===== src/rtl/spi_master.sv =====
// rtl/spi_master.sv - bus-mapped SPI mode-0 master shared by the SD card and RTC chip selects
`timescale 1ns/1ps
module spi_master #(
  parameter int unsigned FAST_DIV = 4,
  parameter int unsigned SLOW_DIV = 42
) (
  input  logic       clk,
  input  logic       reset_n,
  input  logic       phi2,
  input  logic       cs_n,
  input  logic       write_enable,
  input  logic [1:0] address,
  input  logic [7:0] data_in,
  output logic [7:0] data_out,
  output logic       irq_n,
  output logic       spi_clk,
  output logic       spi_mosi,
  input  logic       spi_miso,
  output logic       spi_sdcard_cs,
  output logic       spi_rtc_cs
);

  localparam logic [7:0] FAST_RL = 8'(FAST_DIV - 1);
  localparam logic [7:0] SLOW_RL = 8'(SLOW_DIV - 1);

  typedef enum logic [1:0] {IDLE, LOW, HIGH} state_t;

  state_t     state_q;
  logic       phi2_q;
  logic [3:0] ctrl_q;
  logic [7:0] shift_q, rx_q, div_q, div_rl_q;
  logic [2:0] bit_q;
  logic       busy_q, ovr_q, done_q, sclk_q, mosi_q;

  logic       strobe, wr_stb, rd_stb;
  logic [7:0] div_rl_d;
  logic [3:0] ctrl_d;

  assign strobe   = phi2_q & ~phi2 & ~cs_n;
  assign wr_stb   = strobe & write_enable;
  assign rd_stb   = strobe & ~write_enable;
  assign div_rl_d = ctrl_q[2] ? SLOW_RL : FAST_RL;
  // SD select wins when both selects are written together
  assign ctrl_d   = {data_in[3], data_in[2], data_in[1] & ~data_in[0], data_in[0]};

  always_ff @(posedge clk or negedge reset_n) begin
    if (!reset_n) phi2_q <= 1'b0;
    else          phi2_q <= phi2;
  end

  always_ff @(posedge clk or negedge reset_n) begin
    if (!reset_n) begin
      state_q  <= IDLE;
      ctrl_q   <= 4'h0;
      shift_q  <= 8'h00;
      rx_q     <= 8'h00;
      div_q    <= 8'h00;
      div_rl_q <= 8'h00;
      bit_q    <= 3'd0;
      busy_q   <= 1'b0;
      ovr_q    <= 1'b0;
      done_q   <= 1'b0;
      sclk_q   <= 1'b0;
      mosi_q   <= 1'b1;
    end else begin
      if (wr_stb && address == 2'd2 && data_in[1]) ovr_q <= 1'b0;
      if (rd_stb && address == 2'd0) done_q <= 1'b0;
      if (wr_stb && busy_q && (address == 2'd0 || address == 2'd1)) ovr_q <= 1'b1;
      if (wr_stb && !busy_q && address == 2'd1) ctrl_q <= ctrl_d;

      case (state_q)
        IDLE: begin
          if (wr_stb && address == 2'd0) begin
            shift_q  <= data_in;
            bit_q    <= 3'd7;
            div_q    <= div_rl_d;
            div_rl_q <= div_rl_d;
            done_q   <= 1'b0;
            busy_q   <= 1'b1;
            mosi_q   <= data_in[7];
            sclk_q   <= 1'b0;
            state_q  <= LOW;
          end
        end
        LOW: begin
          if (div_q == 8'h00) begin
            sclk_q  <= 1'b1;
            rx_q    <= {rx_q[6:0], spi_miso};
            div_q   <= div_rl_q;
            state_q <= HIGH;
          end else begin
            div_q <= div_q - 8'd1;
          end
        end
        HIGH: begin
          if (div_q == 8'h00) begin
            sclk_q <= 1'b0;
            div_q  <= div_rl_q;
            if (bit_q != 3'd0) begin
              shift_q <= {shift_q[6:0], 1'b0};
              mosi_q  <= shift_q[6];
              bit_q   <= bit_q - 3'd1;
              state_q <= LOW;
            end else begin
              mosi_q  <= 1'b1;
              busy_q  <= 1'b0;
              done_q  <= 1'b1;
              state_q <= IDLE;
            end
          end else begin
            div_q <= div_q - 8'd1;
          end
        end
        default: state_q <= IDLE;
      endcase
    end
  end

  always_comb begin
    data_out = 8'h00;
    if (!cs_n) begin
      case (address)
        2'd0:    data_out = rx_q;
        2'd1:    data_out = {4'h0, ctrl_q};
        2'd2:    data_out = {5'h00, done_q, ovr_q, busy_q};
        default: data_out = 8'h00;
      endcase
    end
  end

  assign spi_clk       = sclk_q;
  assign spi_mosi      = mosi_q;
  assign spi_sdcard_cs = ~ctrl_q[0];
  assign spi_rtc_cs    = ~ctrl_q[1];
  assign irq_n         = ~(done_q & ctrl_q[3]);

endmodule


===== config.mk =====
export PLATFORM = ihp-sg13g2
export DESIGN_NAME = spi_master
export DESIGN_NICKNAME = d
export VERILOG_FILES = /design/src/rtl/spi_master.sv
export SDC_FILE = /design/constraint.sdc
export NUM_CORES = 1
export LEC_CHECK = 0
export BUFFER_PORTS_ARGS = -buffer_cell sg13g2_buf_4
export CORE_UTILIZATION = 56
export DETAILED_ROUTE_END_ITERATION = 8
export HOLD_SLACK_MARGIN = 0.02
export PLACE_DENSITY = 0.82
export SYNTH_ARGS = -nofsm -noshare
export SYNTH_HDL_FRONTEND = slang
export SYNTH_SLANG_ARGS = --single-unit

===== constraint.sdc =====
create_clock -name clk -period 1.9 [get_ports clk]
set_input_delay 0.095 -clock clk [delete_from_list [all_inputs] [get_ports clk]]
set_output_delay 0.095 -clock clk [all_outputs]
set_load 0.02 [all_outputs]

After elaboration in Yosys (flattened, before gate mapping)
Index checks and enable logic that the tools add are counted.
{"block": "word_totals", "output_inout_bits": 13, "word_cells": 102, "ff_bits": 46, "in_bits": 16}
{"block": "classes", "n_reduce_logical": 27, "bitwise_logic": 13, "n_eq_ne": 9, "add_sub_neg": 2, "n_mux": 38}
{"operator": "two-way mux 8 bit", "n": 3}
{"operator": "case mux 8 bit (3 select lines)", "n": 1}
{"operator": "two-way mux 7 bit", "n": 3}
{"operator": "two-way mux 1 bit", "n": 16}
{"operator": "case mux 8 bit (2 select lines)", "n": 1}
{"operator": "case mux 7 bit (2 select lines)", "n": 1}
{"operator": "AND reduction 4 bit", "n": 3}
{"operator": "inequality test 2 bit (second input constant)", "n": 5}
{"operator": "two-way mux 3 bit", "n": 3}
{"operator": "logical AND 1 bit", "n": 8}
{"operator": "logical NOT 8 bit", "n": 1}
{"operator": "subtractor 8 x 1 -> 8 bit (second input constant)", "n": 1}
{"operator": "inverter 1 bit", "n": 7}
{"operator": "AND 1 bit", "n": 6}
{"operator": "two-way mux 2 bit", "n": 3}
{"operator": "two-way mux 6 bit", "n": 1}
{"operator": "case mux 1 bit (2 select lines)", "n": 3}
{"operator": "case mux 2 bit (3 select lines)", "n": 1}
{"operator": "case mux 3 bit (2 select lines)", "n": 1}
{"operator": "AND reduction 2 bit", "n": 3}
{"operator": "AND reduction 3 bit", "n": 2}
{"operator": "nonzero test 2 bit", "n": 3}
{"operator": "nonzero test 3 bit", "n": 2}
{"operator": "equality test 2 x 1 -> 1 bit (second input constant)", "n": 2}
{"operator": "other kinds (7)", "n": 9}

Longest topological paths before layout
Gate-level depths: netlist (run 1).
{"block": "logic_depth", "ltp_word": 9, "depth_mapped": 7, "mapped_depth_nobuf": 5}

Worst setup path after synthesis (run 1)
No wires, ideal clock.
{"block": "synth_path", "path_type": "reg-to-reg", "startpoint": "reg div_q[0]", "endpoint": "reg shift_q[1]", "path_slack_ns": 0.732, "path_stages_with_launch": 8, "arrival_ns": 1.047, "n_path_buf": 2, "t_required_ns": 1.778, "setup_time_ns": 0.122, "period_less_slack_ns": 1.168, "cell_sequence": "dfrbpq_1 or4_1 or3_1 buf_4 nor2_2 or2_1 buf_8 mux2_1"}
{"block": "synth_via", "elab_chain_cells": 3}
{"item": "start, declared", "line": "31", "source": "logic [7:0] shift_q, rx_q, div_q, div_rl_q;"}
{"item": "start signal, assigned", "line": "76", "source": "div_q <= div_rl_d;"}
{"item": "start signal, assigned", "line": "89", "source": "div_q <= div_rl_q;"}
{"item": "start signal, assigned", "line": "92", "source": "div_q <= div_q - 8'd1;"}
{"item": "logical NOT 8 bit", "line": "96", "source": "if (div_q == 8'h00) begin"}
{"item": "inequality test 2 bit (no line)"}
{"item": "AND reduction 4 bit (no line)"}
{"item": "end signal, assigned", "line": "74", "source": "shift_q <= data_in;"}
{"item": "end signal, assigned", "line": "100", "source": "shift_q <= {shift_q[6:0], 1'b0};"}
{"item": "end, declared", "line": "31"}
Every way passes these cells.
A chain may end at the register's enable or synchronous reset.

Worst setup path after layout (run 1)
{"block": "layout_path", "startpoint": "in phi2", "endpoint": "reg shift_q[4]"}
{"block": "layout_via", "elab_chain_cells": 7}
{"item": "start, declared", "line": "9", "source": "input logic phi2,"}
{"item": "inverter 1 bit", "line": "39", "source": "assign strobe = phi2_q & ~phi2 & ~cs_n;"}
{"item": "AND 1 bit (2 in series)", "line": "39"}
{"item": "AND 1 bit", "line": "40", "source": "assign wr_stb = strobe & write_enable;"}
{"item": "logical AND 1 bit", "line": "73", "source": "if (wr_stb && address == 2'd0) begin"}
{"item": "inequality test 2 bit (no line)"}
{"item": "AND reduction 4 bit (no line)"}
Every way passes these cells.

==> flow_summary.toml, run 1 <==
[outcome]
status = "completed"

[sta]
drv_fanout = 0
slew_headroom = 0.869
period_share = 0.706
post-route-min-period_ns = 1.34
slew_at_the_pin_closest_to_its_max_slew_limit_ns = 0.328
timing.final.max_slew_violations = 0
final.setup.tns_ns = 0
setup_slack_ns = 0.559
setup_violations = 0
final.setup_skew_ns = 0.00527
achievable-frequency_ghz = 0.746
timing_hold_violations_final = 0
grt_setup_unrepaired = "false"

[global_route]
number_of_global_route_vias_before_repair = 1555
number_of_antenna_violations_at_the_first_check_in_global_routing = 0
grt.overflow.total = 0
grt_max_degree = 9
grt_first_pass_wirelength_mm = 9.71
track_usage = 0.0642

[floorplanning]
initial_core_util = 0.582
placement_rows = 21
num_tap_cells = 0
placeable_area_um2 = 6480
dieWidth_um = 117
top_level_ports = 29
area_of_the_die_um2 = 13700
fp.dieH_um = 117

[cts]
htree_levels = 3
cts_tree = "done"
numCtsBuffers = 9
cts_hold_buffers = 1
postCtsResizedCells = 0
clock_tree.root_cell = "sg13g2_buf_4"
cts.sink_count = 41
clk_pin_slew_ns = 0.04
clk_path_buf_depth = 2
insertion_delay_ns = 0.23
cts_setup_buffers = 0

[run]
maxCapViolCount = 0

[synth]
post-synth-top-area-fraction = 0.533
postSynthCellCount = 202
synth.yosys.seq_area_share = 0.533
synth_fp_nets = 218
synth.ff_latch_count = 41
syn_area_um2 = 3770
synthFlopType = "sg13g2_dfrbpq_1"
postSynthAreaPerCell_um2 = 18.7
number_of_library_cell_types_mapped_by_synthesis = 32
synth-warning-count = 1
synth.most_common_cell = "sg13g2_dfrbpq_1"
post-synth-top-area-cell = "sg13g2_dfrbpq_1"
netlist_top_cells_area = "sg13g2_dfrbpq_1 (53%), sg13g2_mux2_1 (12%), sg13g2_o21ai_1 (4.3%)"
synth.cells.most_frequent = "sg13g2_dfrbpq_1 (41), sg13g2_mux2_1 (25), sg13g2_o21ai_1 (18)"

[worst_setup_path]
r2r_end = "shift_q[4]"
critPathCaptureType = "flip-flop"
worst-path-buf-inv = 2
critical_path_required_ns = 2.01
critPathMostFrequentCell = "sg13g2_nor2_2"
max_stage_delay_ns = 0.36
critPathTopFamily = "simple AND/OR/NAND/NOR gates"
critical-path-slowest-cell = "sg13g2_dlygate4sd3_1"
crit_end = "shift_q[4]"
crit-reg2reg-launch = "div_q[0]"
maximum_fanout_encountered_on_the_critical_timing_path = 8
r2r.worst_path.cells = 5
cp-start-kind = "input port"
crit_arrival_ns = 1.45
crit_path_start = "phi2"
critical_path_class = "in -> reg"
crit_cells = 7
reg2reg_setup_slack_ns = 0.56
crit_chain = "dlygate4sd3_1 > buf_4 > nor2_2 > nand4_1 > nor2_2 > or2_1 > mux2_1"

[drt]
routed-via-count = 1506
drtIter0Drc = 62
drcViolationCount = 0
vias_per_cell = 5.93
route.detailed.wl_per_inst_um = 23.3
firstDrtPassIters = 4
ant_nets = 0
wl_mm = 5.93

[cells_and_area]
area_added_between_synthesis_and_finish_pct = 15.6
post_route_cells_drive_above_1_share = 0.181
antenna_cells_inserted = 0
finish.cell_count_without_fillers = 254
final_nets = 265
finish.instance_area_um2 = 4360

[power_and_ir_drop]
cellPowerDensity_nw_per_um2 = 582
power.leakage_nw = 156
ir_worst_vdd_uv = 7820

[place]
detailed_place_hpwl_mm = 4.58
detailedPlace.worstSlack_ns = 0.561
standard_cell_area_after_detailed_placement_um2 = 4160
placedCellCount = 236
globalplace.congestion = 0.474
io_buffers = 28

[hold_path]
hold-path-cell-count = 3
hp-class = "in -> reg"
## cell type report
| type | instances | area, um2 |
|---|---|---|
| Clock inverter | 7 | 38.1 |
| Sequential cell | 41 | 2010 |
| Multi-Input combinational cell | 142 | 1580 |
| Fill cell | 331 | 2120 |
| Inverter | 12 | 65.3 |
| Clock buffer | 9 | 131 |
| Timing Repair Buffer | 43 | 533 |
## cells in the final DEF, fill, tap and decap left out
cell and n:
sg13g2_dfrbpq_1 41, sg13g2_buf_4 37, sg13g2_mux2_1 25, sg13g2_inv_1 19
sg13g2_o21ai_1 18, sg13g2_nor2_1 14, sg13g2_buf_1 13, sg13g2_nor3_1 11
sg13g2_nand2_1 11, sg13g2_a22oi_1 8, sg13g2_a21oi_1 7, sg13g2_nand2b_1 6
sg13g2_nand3_1 6, sg13g2_and2_1 5, sg13g2_nor2_2 5, sg13g2_or2_1 4
sg13g2_nor2b_1 4, sg13g2_or3_1 3, sg13g2_a21o_1 3, sg13g2_nand4_1 2
sg13g2_mux2_2 2, sg13g2_dlygate4sd3_1 2, sg13g2_or4_1 1, sg13g2_and4_1 1
sg13g2_nand2_2 1, sg13g2_nor4_2 1, sg13g2_xnor2_1 1, sg13g2_nor4_1 1
sg13g2_a221oi_1 1, sg13g2_nand3b_1 1
## worst min-delay path, stage by stage
cell,delay [ns]
sg13g2_buf_4,0.06
sg13g2_nand3b_1,0.05
sg13g2_o21ai_1,0.04
## worst min path at each step
stage	start	endpoint	slack (ns)
floorplan	phi2	phi2_q	0.13
global placement	phi2	phi2_q	0.20
detailed placement	phi2	phi2_q	0.20
CTS	data_in[0]	ctrl_q[0]	0.03
global route	data_in[1]	ctrl_q[1]	0.03
finish	data_in[1]	ctrl_q[1]	0.05
## logic make-up after synthesis
logic type,after synthesis,share of synthesized area
and+or+nand+nor,77,0.188
AOI/OAI and AO/OA,37,0.0971
DFF,41,0.533
xor gates and xnor gates,1,0.00385
buffers and inverters,19,0.0476
muxes,27,0.131
## registers in the layout, indices dropped and copies added (netlist names)
register  flops
div_q         8
rx_q          8
shift_q       7
ctrl_q        4
bit_q         3
div_rl_q      3
state_q       2
busy_q        1
done_q        1
ovr_q         1
phi2_q        1
spi_clk       1
spi_mosi      1
## metal layers
metal	share of wire	vias to the layer above	track usage	wire length, um
Metal3	0.44	18	0.103	2620
Metal2	0.55	645	0.162	3260
Metal1	-	843	-	-
Metal5	0	-	0	0
Metal4	0.0084	0	0	50
## power by group
group	switching, mW	total (mW)	internal (mW)
combinational	0.317	0.609	0.292
sequential	0.100	1.55	1.45
clock	0.187	0.372	0.185
total	0.605	2.53	1.93
## through the flow
step,power (mW),utilization,hold slack (ns)
floorplan,2.00,-,0.127
global placement,2.15,0.642,0.196
detailed placement,2.17,0.642,0.197
CTS,2.54,0.670,0.0251
global route,2.66,0.673,0.0288
finish,2.53,0.673,0.0491
(Power assumes the default switching activity.)
==> inputs of run 2 (changes only) <==
==> constraint.sdc (replaced) <==
create_clock -name clk -period 1.3 [get_ports clk]
set_input_delay 0.065 -clock clk [delete_from_list [all_inputs] [get_ports clk]]
set_output_delay 0.065 -clock clk [all_outputs]
set_load 0.02 [all_outputs]
==> run 2 against run 1 <==
Net effect: global-route usage rose by 0.55 points; sequential share of layout area decreased by 1.6 points; non-clock buffer count is 13 higher; design area is 3.7% higher; register-to-register slack worse by 0.47 ns; critical path depth grew 2; sequential power up 48%; sequential cell count did not move; via count up 6.7%; worst hold slack better by 0.079 ns; critical path type unchanged; critical endpoint is now shift_q[0]; largest cell class unchanged.
==> flow_summary.toml, run 2 (synthesis gave the netlist of run 1 again) <==
[outcome]
status = "completed"

[sta]
post-route-min-period_ns = 1.21
timing_hold_violations_final = 0
final.setup_skew_ns = 0.00366
grt_setup_unrepaired = "false"
final.setup.tns_ns = 0
setup_violations = 0
slew_headroom = 0.876
timing.final.max_slew_violations = 0
achievable-frequency_ghz = 0.824
slew_at_the_pin_closest_to_its_max_slew_limit_ns = 0.312
period_share = 0.934
drv_fanout = 0

[worst_setup_path]
critPathCaptureType = "flip-flop"
crit_chain = "dlygate4sd3_1 > buf_4 > nor2_2 > nand4_1 > nor2_2 > buf_2 > buf_1 > nand3_1 > o21ai_1"
critical_path_class = "in -> reg"
maximum_fanout_encountered_on_the_critical_timing_path = 8
critical_path_required_ns = 1.40
critPathMostFrequentCell = "sg13g2_nor2_2"
crit_arrival_ns = 1.31
cp-start-kind = "input port"
max_stage_delay_ns = 0.36
critical-path-slowest-cell = "sg13g2_dlygate4sd3_1"

[power_and_ir_drop]
power.leakage_nw = 149
cellPowerDensity_nw_per_um2 = 836
ir_worst_vdd_uv = 11100
finalPower_mw = 3.78

[cts]
numCtsBuffers = 9
insertion_delay_ns = 0.23
clk_path_buf_depth = 2
cts.sink_count = 41
clock_tree.root_cell = "sg13g2_buf_4"
htree_levels = 3
cts_setup_buffers = 0
clk_pin_slew_ns = 0.04
cts_tree = "done"

[floorplanning]
fp.dieH_um = 117
dieWidth_um = 117
top_level_ports = 29
placement_rows = 21
initial_core_util = 0.582
num_tap_cells = 0
area_of_the_die_um2 = 13700
placeable_area_um2 = 6480

[global_route]
track_usage = 0.0697
grt_max_degree = 9
grt.overflow.total = 0
number_of_global_route_vias_before_repair = 1646
grt_first_pass_wirelength_mm = 10.5
number_of_antenna_violations_at_the_first_check_in_global_routing = 0

[cells_and_area]
commonest_cells_after_routing_fill_and_taps_aside = "sg13g2_dfrbpq_1 (41), sg13g2_buf_4 (37), sg13g2_mux2_1 (25)"
reg.largest.list = "div_q (8), rx_q (8), shift_q (7)"
final_nets = 278
multiInputGateArea_um2 = 1580
antenna_cells_inserted = 0
n_fill_cell = 314
post_route_cells_drive_above_1_share = 0.187
commonest_non_fill_non_tap_cell_in_the_layout = "sg13g2_dfrbpq_1"
area_added_between_synthesis_and_finish_pct = 19.9
combined_flip_flop_and_latch_cell_area_um2 = 2010

[drt]
route.detailed.wl_per_inst_um = 24.6
firstDrtPassIters = 4
vias_per_cell = 6.02
drcViolationCount = 0
route.layer.metal2.wl_mm = 3.71
ant_nets = 0
wl_metal3_mm = 2.64
routed-via-count = 1607
drtIter0Drc = 88
metal4_length_um = 199
wl_mm = 6.57

[place]
detailed_place_hpwl_mm = 5.00
globalplace.congestion = 0.473
io_buffers = 28

[hold_path]
hp-class = "in -> reg"

[run]
maxCapViolCount = 0
run 2: cell type report:
class,count,share of cell area
flip-flops and latches,41,0.444
repair buffers,56,0.153
inverters,12,0.0145
clock buffers,9,0.0289
multi-input cells,142,0.350
clock inverters,7,0.00843
run 2: routing by layer:
layer / vias up / global-route usage / share of wire
Metal1: 865 / - / -
Metal2: 693 / 0.194 / 0.56
Metal3: 47 / 0.0977 / 0.40
Metal4: 2 / 0 / 0.030
Metal5: - / 0 / 0.0032
run 2: worst paths after layout:
kind                       slack, ns  depth (start not counted)          end         from
max                             0.09                          9   shift_q[0]         phi2
max reg2reg                     0.09                          5      rx_q[5]     div_q[0]
min reg2reg                     0.29                          1  div_rl_q[0]  div_rl_q[0]
min                             0.13                          3   shift_q[5]   data_in[5]
max in group asynchronous       0.44                          4     div_q[6]      reset_n
min in group asynchronous       0.39                          2     spi_mosi      reset_n
run 2: where the power goes:
| part | switching [mW] | internal (mW) |
|---|---|---|
| Combinational | 0.468 | 0.457 |
| Clock | 0.298 | 0.270 |
| Sequential | 0.163 | 2.12 |
| Total | 0.929 | 2.85 |
run 2: what timing repair did:
item / CTS / global route
setup endpoints to repair: 0 / 7
resized for setup: 0 / 1
hold buffers: 4 / 3
hold endpoints to repair: 5 / 3
run 2: worst max-delay path: cells and delay by family:
family,cells,cell delay [ns]
compound gates,1,0.05
buf+inv,4,0.70
simple gates,4,0.50
run 2: stage by stage:
step / cell area, um2 / hold WS, ns / setup WS, ns / util / cells
2_1_floorplan: 3770 / 0.0972 / 0.132 / - / 202
3_3_place_gp: 4230 / 0.165 / 0.0973 / 0.654 / 244
3_5_place_dp: 4230 / 0.167 / 0.0313 / 0.654 / 244
4_1_cts: 4470 / 0.0210 / 0.0207 / 0.690 / 264
5_1_grt: 4520 / 0.108 / 0.0126 / 0.698 / 267
6_report: 4520 / 0.128 / 0.0863 / 0.698 / 267
==> inputs of run 3 (changes only) <==
--- a/config.mk
+++ b/config.mk
@@ -6,10 +6,12 @@
 export NUM_CORES = 1
 export LEC_CHECK = 0
 export BUFFER_PORTS_ARGS = -buffer_cell sg13g2_buf_4
-export CORE_UTILIZATION = 56
+export CELL_PAD_IN_SITES_DETAIL_PLACEMENT = 0
+export CELL_PAD_IN_SITES_GLOBAL_PLACEMENT = 1
+export CORE_UTILIZATION = 47
 export DETAILED_ROUTE_END_ITERATION = 8
 export HOLD_SLACK_MARGIN = 0.02
-export PLACE_DENSITY = 0.82
+export PLACE_DENSITY = 0.83
 export SYNTH_ARGS = -nofsm -noshare
 export SYNTH_HDL_FRONTEND = slang
 export SYNTH_SLANG_ARGS = --single-unit
==> run 3 against run 2 <==
Net effect: maximum frequency decreased by 1.1%; non-clock buffer count unchanged; sequential share of layout area increased by 0.29 points; sequential cell count unchanged.
==> flow_summary.toml, run 3 (synthesis gave the netlist of run 1 again) <==
[drt]
route.layer.metal2.wl_mm = 3.49
wl_mm = 6.28
vias_per_cell = 5.89
routed-via-count = 1573
route.detailed.wl_per_inst_um = 23.5
drcViolationCount = 0
firstDrtPassIters = 4
wl_metal3_mm = 2.75
metal4_length_um = 34
ant_nets = 0
drtIter0Drc = 67

[cts]
insertion_delay_ns = 0.22
clk_path_buf_depth = 2
numCtsBuffers = 9
htree_levels = 3
clk_pin_slew_ns = 0.04
cts_setup_buffers = 0
cts_tree = "done"
cts.sink_count = 41
clock_tree.root_cell = "sg13g2_buf_4"

[floorplanning]
top_level_ports = 29
placeable_area_um2 = 7760
num_tap_cells = 0
fp.dieH_um = 125
area_of_the_die_um2 = 15500
placement_rows = 23
initial_core_util = 0.486
dieWidth_um = 125

[cells_and_area]
post_route_cells_drive_above_1_share = 0.184
antenna_cells_inserted = 0
area_added_between_synthesis_and_finish_pct = 19.1
final_core_utilization = 0.579
commonest_non_fill_non_tap_cell_in_the_layout = "sg13g2_dfrbpq_1"
reg.largest.list = "div_q (8), rx_q (8), shift_q (7)"
commonest_cells_after_routing_fill_and_taps_aside = "sg13g2_dfrbpq_1 (41), sg13g2_buf_4 (38), sg13g2_mux2_1 (25)"
final_nets = 278

[power_and_ir_drop]
power.leakage_nw = 230
ir_worst_vdd_uv = 12400
cellPowerDensity_nw_per_um2 = 836

[global_route]
number_of_global_route_vias_before_repair = 1627
number_of_antenna_violations_at_the_first_check_in_global_routing = 0
track_usage = 0.0588
grt.overflow.total = 0
grt_first_pass_wirelength_mm = 10.0
grt_max_degree = 9

[run]
maxCapViolCount = 0

[sta]
grt_setup_unrepaired = "false"
period_share = 0.944
final.setup_skew_ns = 0.00319
achievable-frequency_ghz = 0.815
slew_headroom = 0.876
drv_fanout = 0
post-route-min-period_ns = 1.23
final.setup.tns_ns = 0
timing_hold_violations_final = 0
slew_at_the_pin_closest_to_its_max_slew_limit_ns = 0.311
setup_violations = 0
timing.final.max_slew_violations = 0

[outcome]
status = "completed"

[worst_setup_path]
maximum_fanout_encountered_on_the_critical_timing_path = 8
crit_arrival_ns = 1.34
critPathCaptureType = "flip-flop"
cp-start-kind = "flip-flop"
critical_path_class = "reg -> reg"
critical_path_required_ns = 1.41

[place]
io_buffers = 28
globalplace.congestion = 0.483
detailed_place_hpwl_mm = 4.86

[hold_path]
hp-class = "in -> reg"
-- run 3: cell types whose count changed in the layout (fill, tap and decap cells not counted), sizes merged --
cell / before / now
dlygate4sd3: 7 / 5
buf: 58 / 60
-- run 3: area by class of cell --
type / count / area (um2)
clock buffers: 9 / 131
clock inverters: 7 / 38.1
fillers: 422 / 3270
inverters: 12 / 65.3
multi-input cells: 142 / 1580
flip-flops and latches: 41 / 2010
repair buffers: 56 / 666
-- run 3: report_power, final --
| group | switching, mW | internal (mW) |
|---|---|---|
| clock | 0.283 | 0.270 |
| combinational | 0.454 | 0.459 |
| sequential | 0.163 | 2.12 |
| total | 0.900 | 2.85 |
-- run 3: critical path, stage by stage (launching register included) --
cell and delay (ns):
sg13g2_dfrbpq_1 0.20, sg13g2_or4_1 0.22, sg13g2_or3_1 0.20, sg13g2_nor2_2 0.09
sg13g2_or2_1 0.21, sg13g2_mux2_1 0.20
-- run 3: worst paths after layout --
| kind | startpoint | end | slack (ns) | depth (start not counted) |
|---|---|---|---|---|
| max | div_q[0] | shift_q[2] | 0.07 | 5 |
| max in group asynchronous | reset_n | rx_q[7] | 0.44 | 4 |
| min in group asynchronous | reset_n | div_rl_q[1] | 0.41 | 2 |
| min reg2reg | div_rl_q[0] | div_rl_q[0] | 0.29 | 1 |
| min | data_in[3] | ctrl_q[3] | 0.04 | 2 |
| max reg2reg | div_q[0] | shift_q[2] | 0.07 | 5 |
-- run 3: per-stage QoR --
| stage | total power, mW | area (um2) | std cells | hold WS, ns | setup slack, ns |
|---|---|---|---|---|---|
| global placement | 3.19 | 4240 | 246 | 0.163 | 0.0869 |
| CTS | 3.76 | 4460 | 265 | 0.0221 | 0.0657 |
| floorplan | 2.93 | 3770 | 202 | 0.0972 | 0.132 |
| finish | 3.75 | 4490 | 267 | 0.0390 | 0.0732 |
| global route | 3.95 | 4490 | 267 | 0.0214 | 0.00402 |
| detailed placement | 3.20 | 4240 | 246 | 0.166 | 0.0790 |
-- run 3: repair_timing --
action | in CTS | in global routing
endpoints found under the hold margin | 4 | 4
hold buffers | 3 | 2
resized for setup | 0 | 0
setup endpoints to repair | 0 | 0
-- run 3: metal layers --
layer | GRT usage | share of wire | vias to the layer above
Metal1 | - | - | 870
Metal2 | 0.150 | 0.56 | 687
Metal3 | 0.0921 | 0.44 | 14
Metal4 | 0 | 0.0054 | 2
Metal5 | 0 | 0.00096 | -
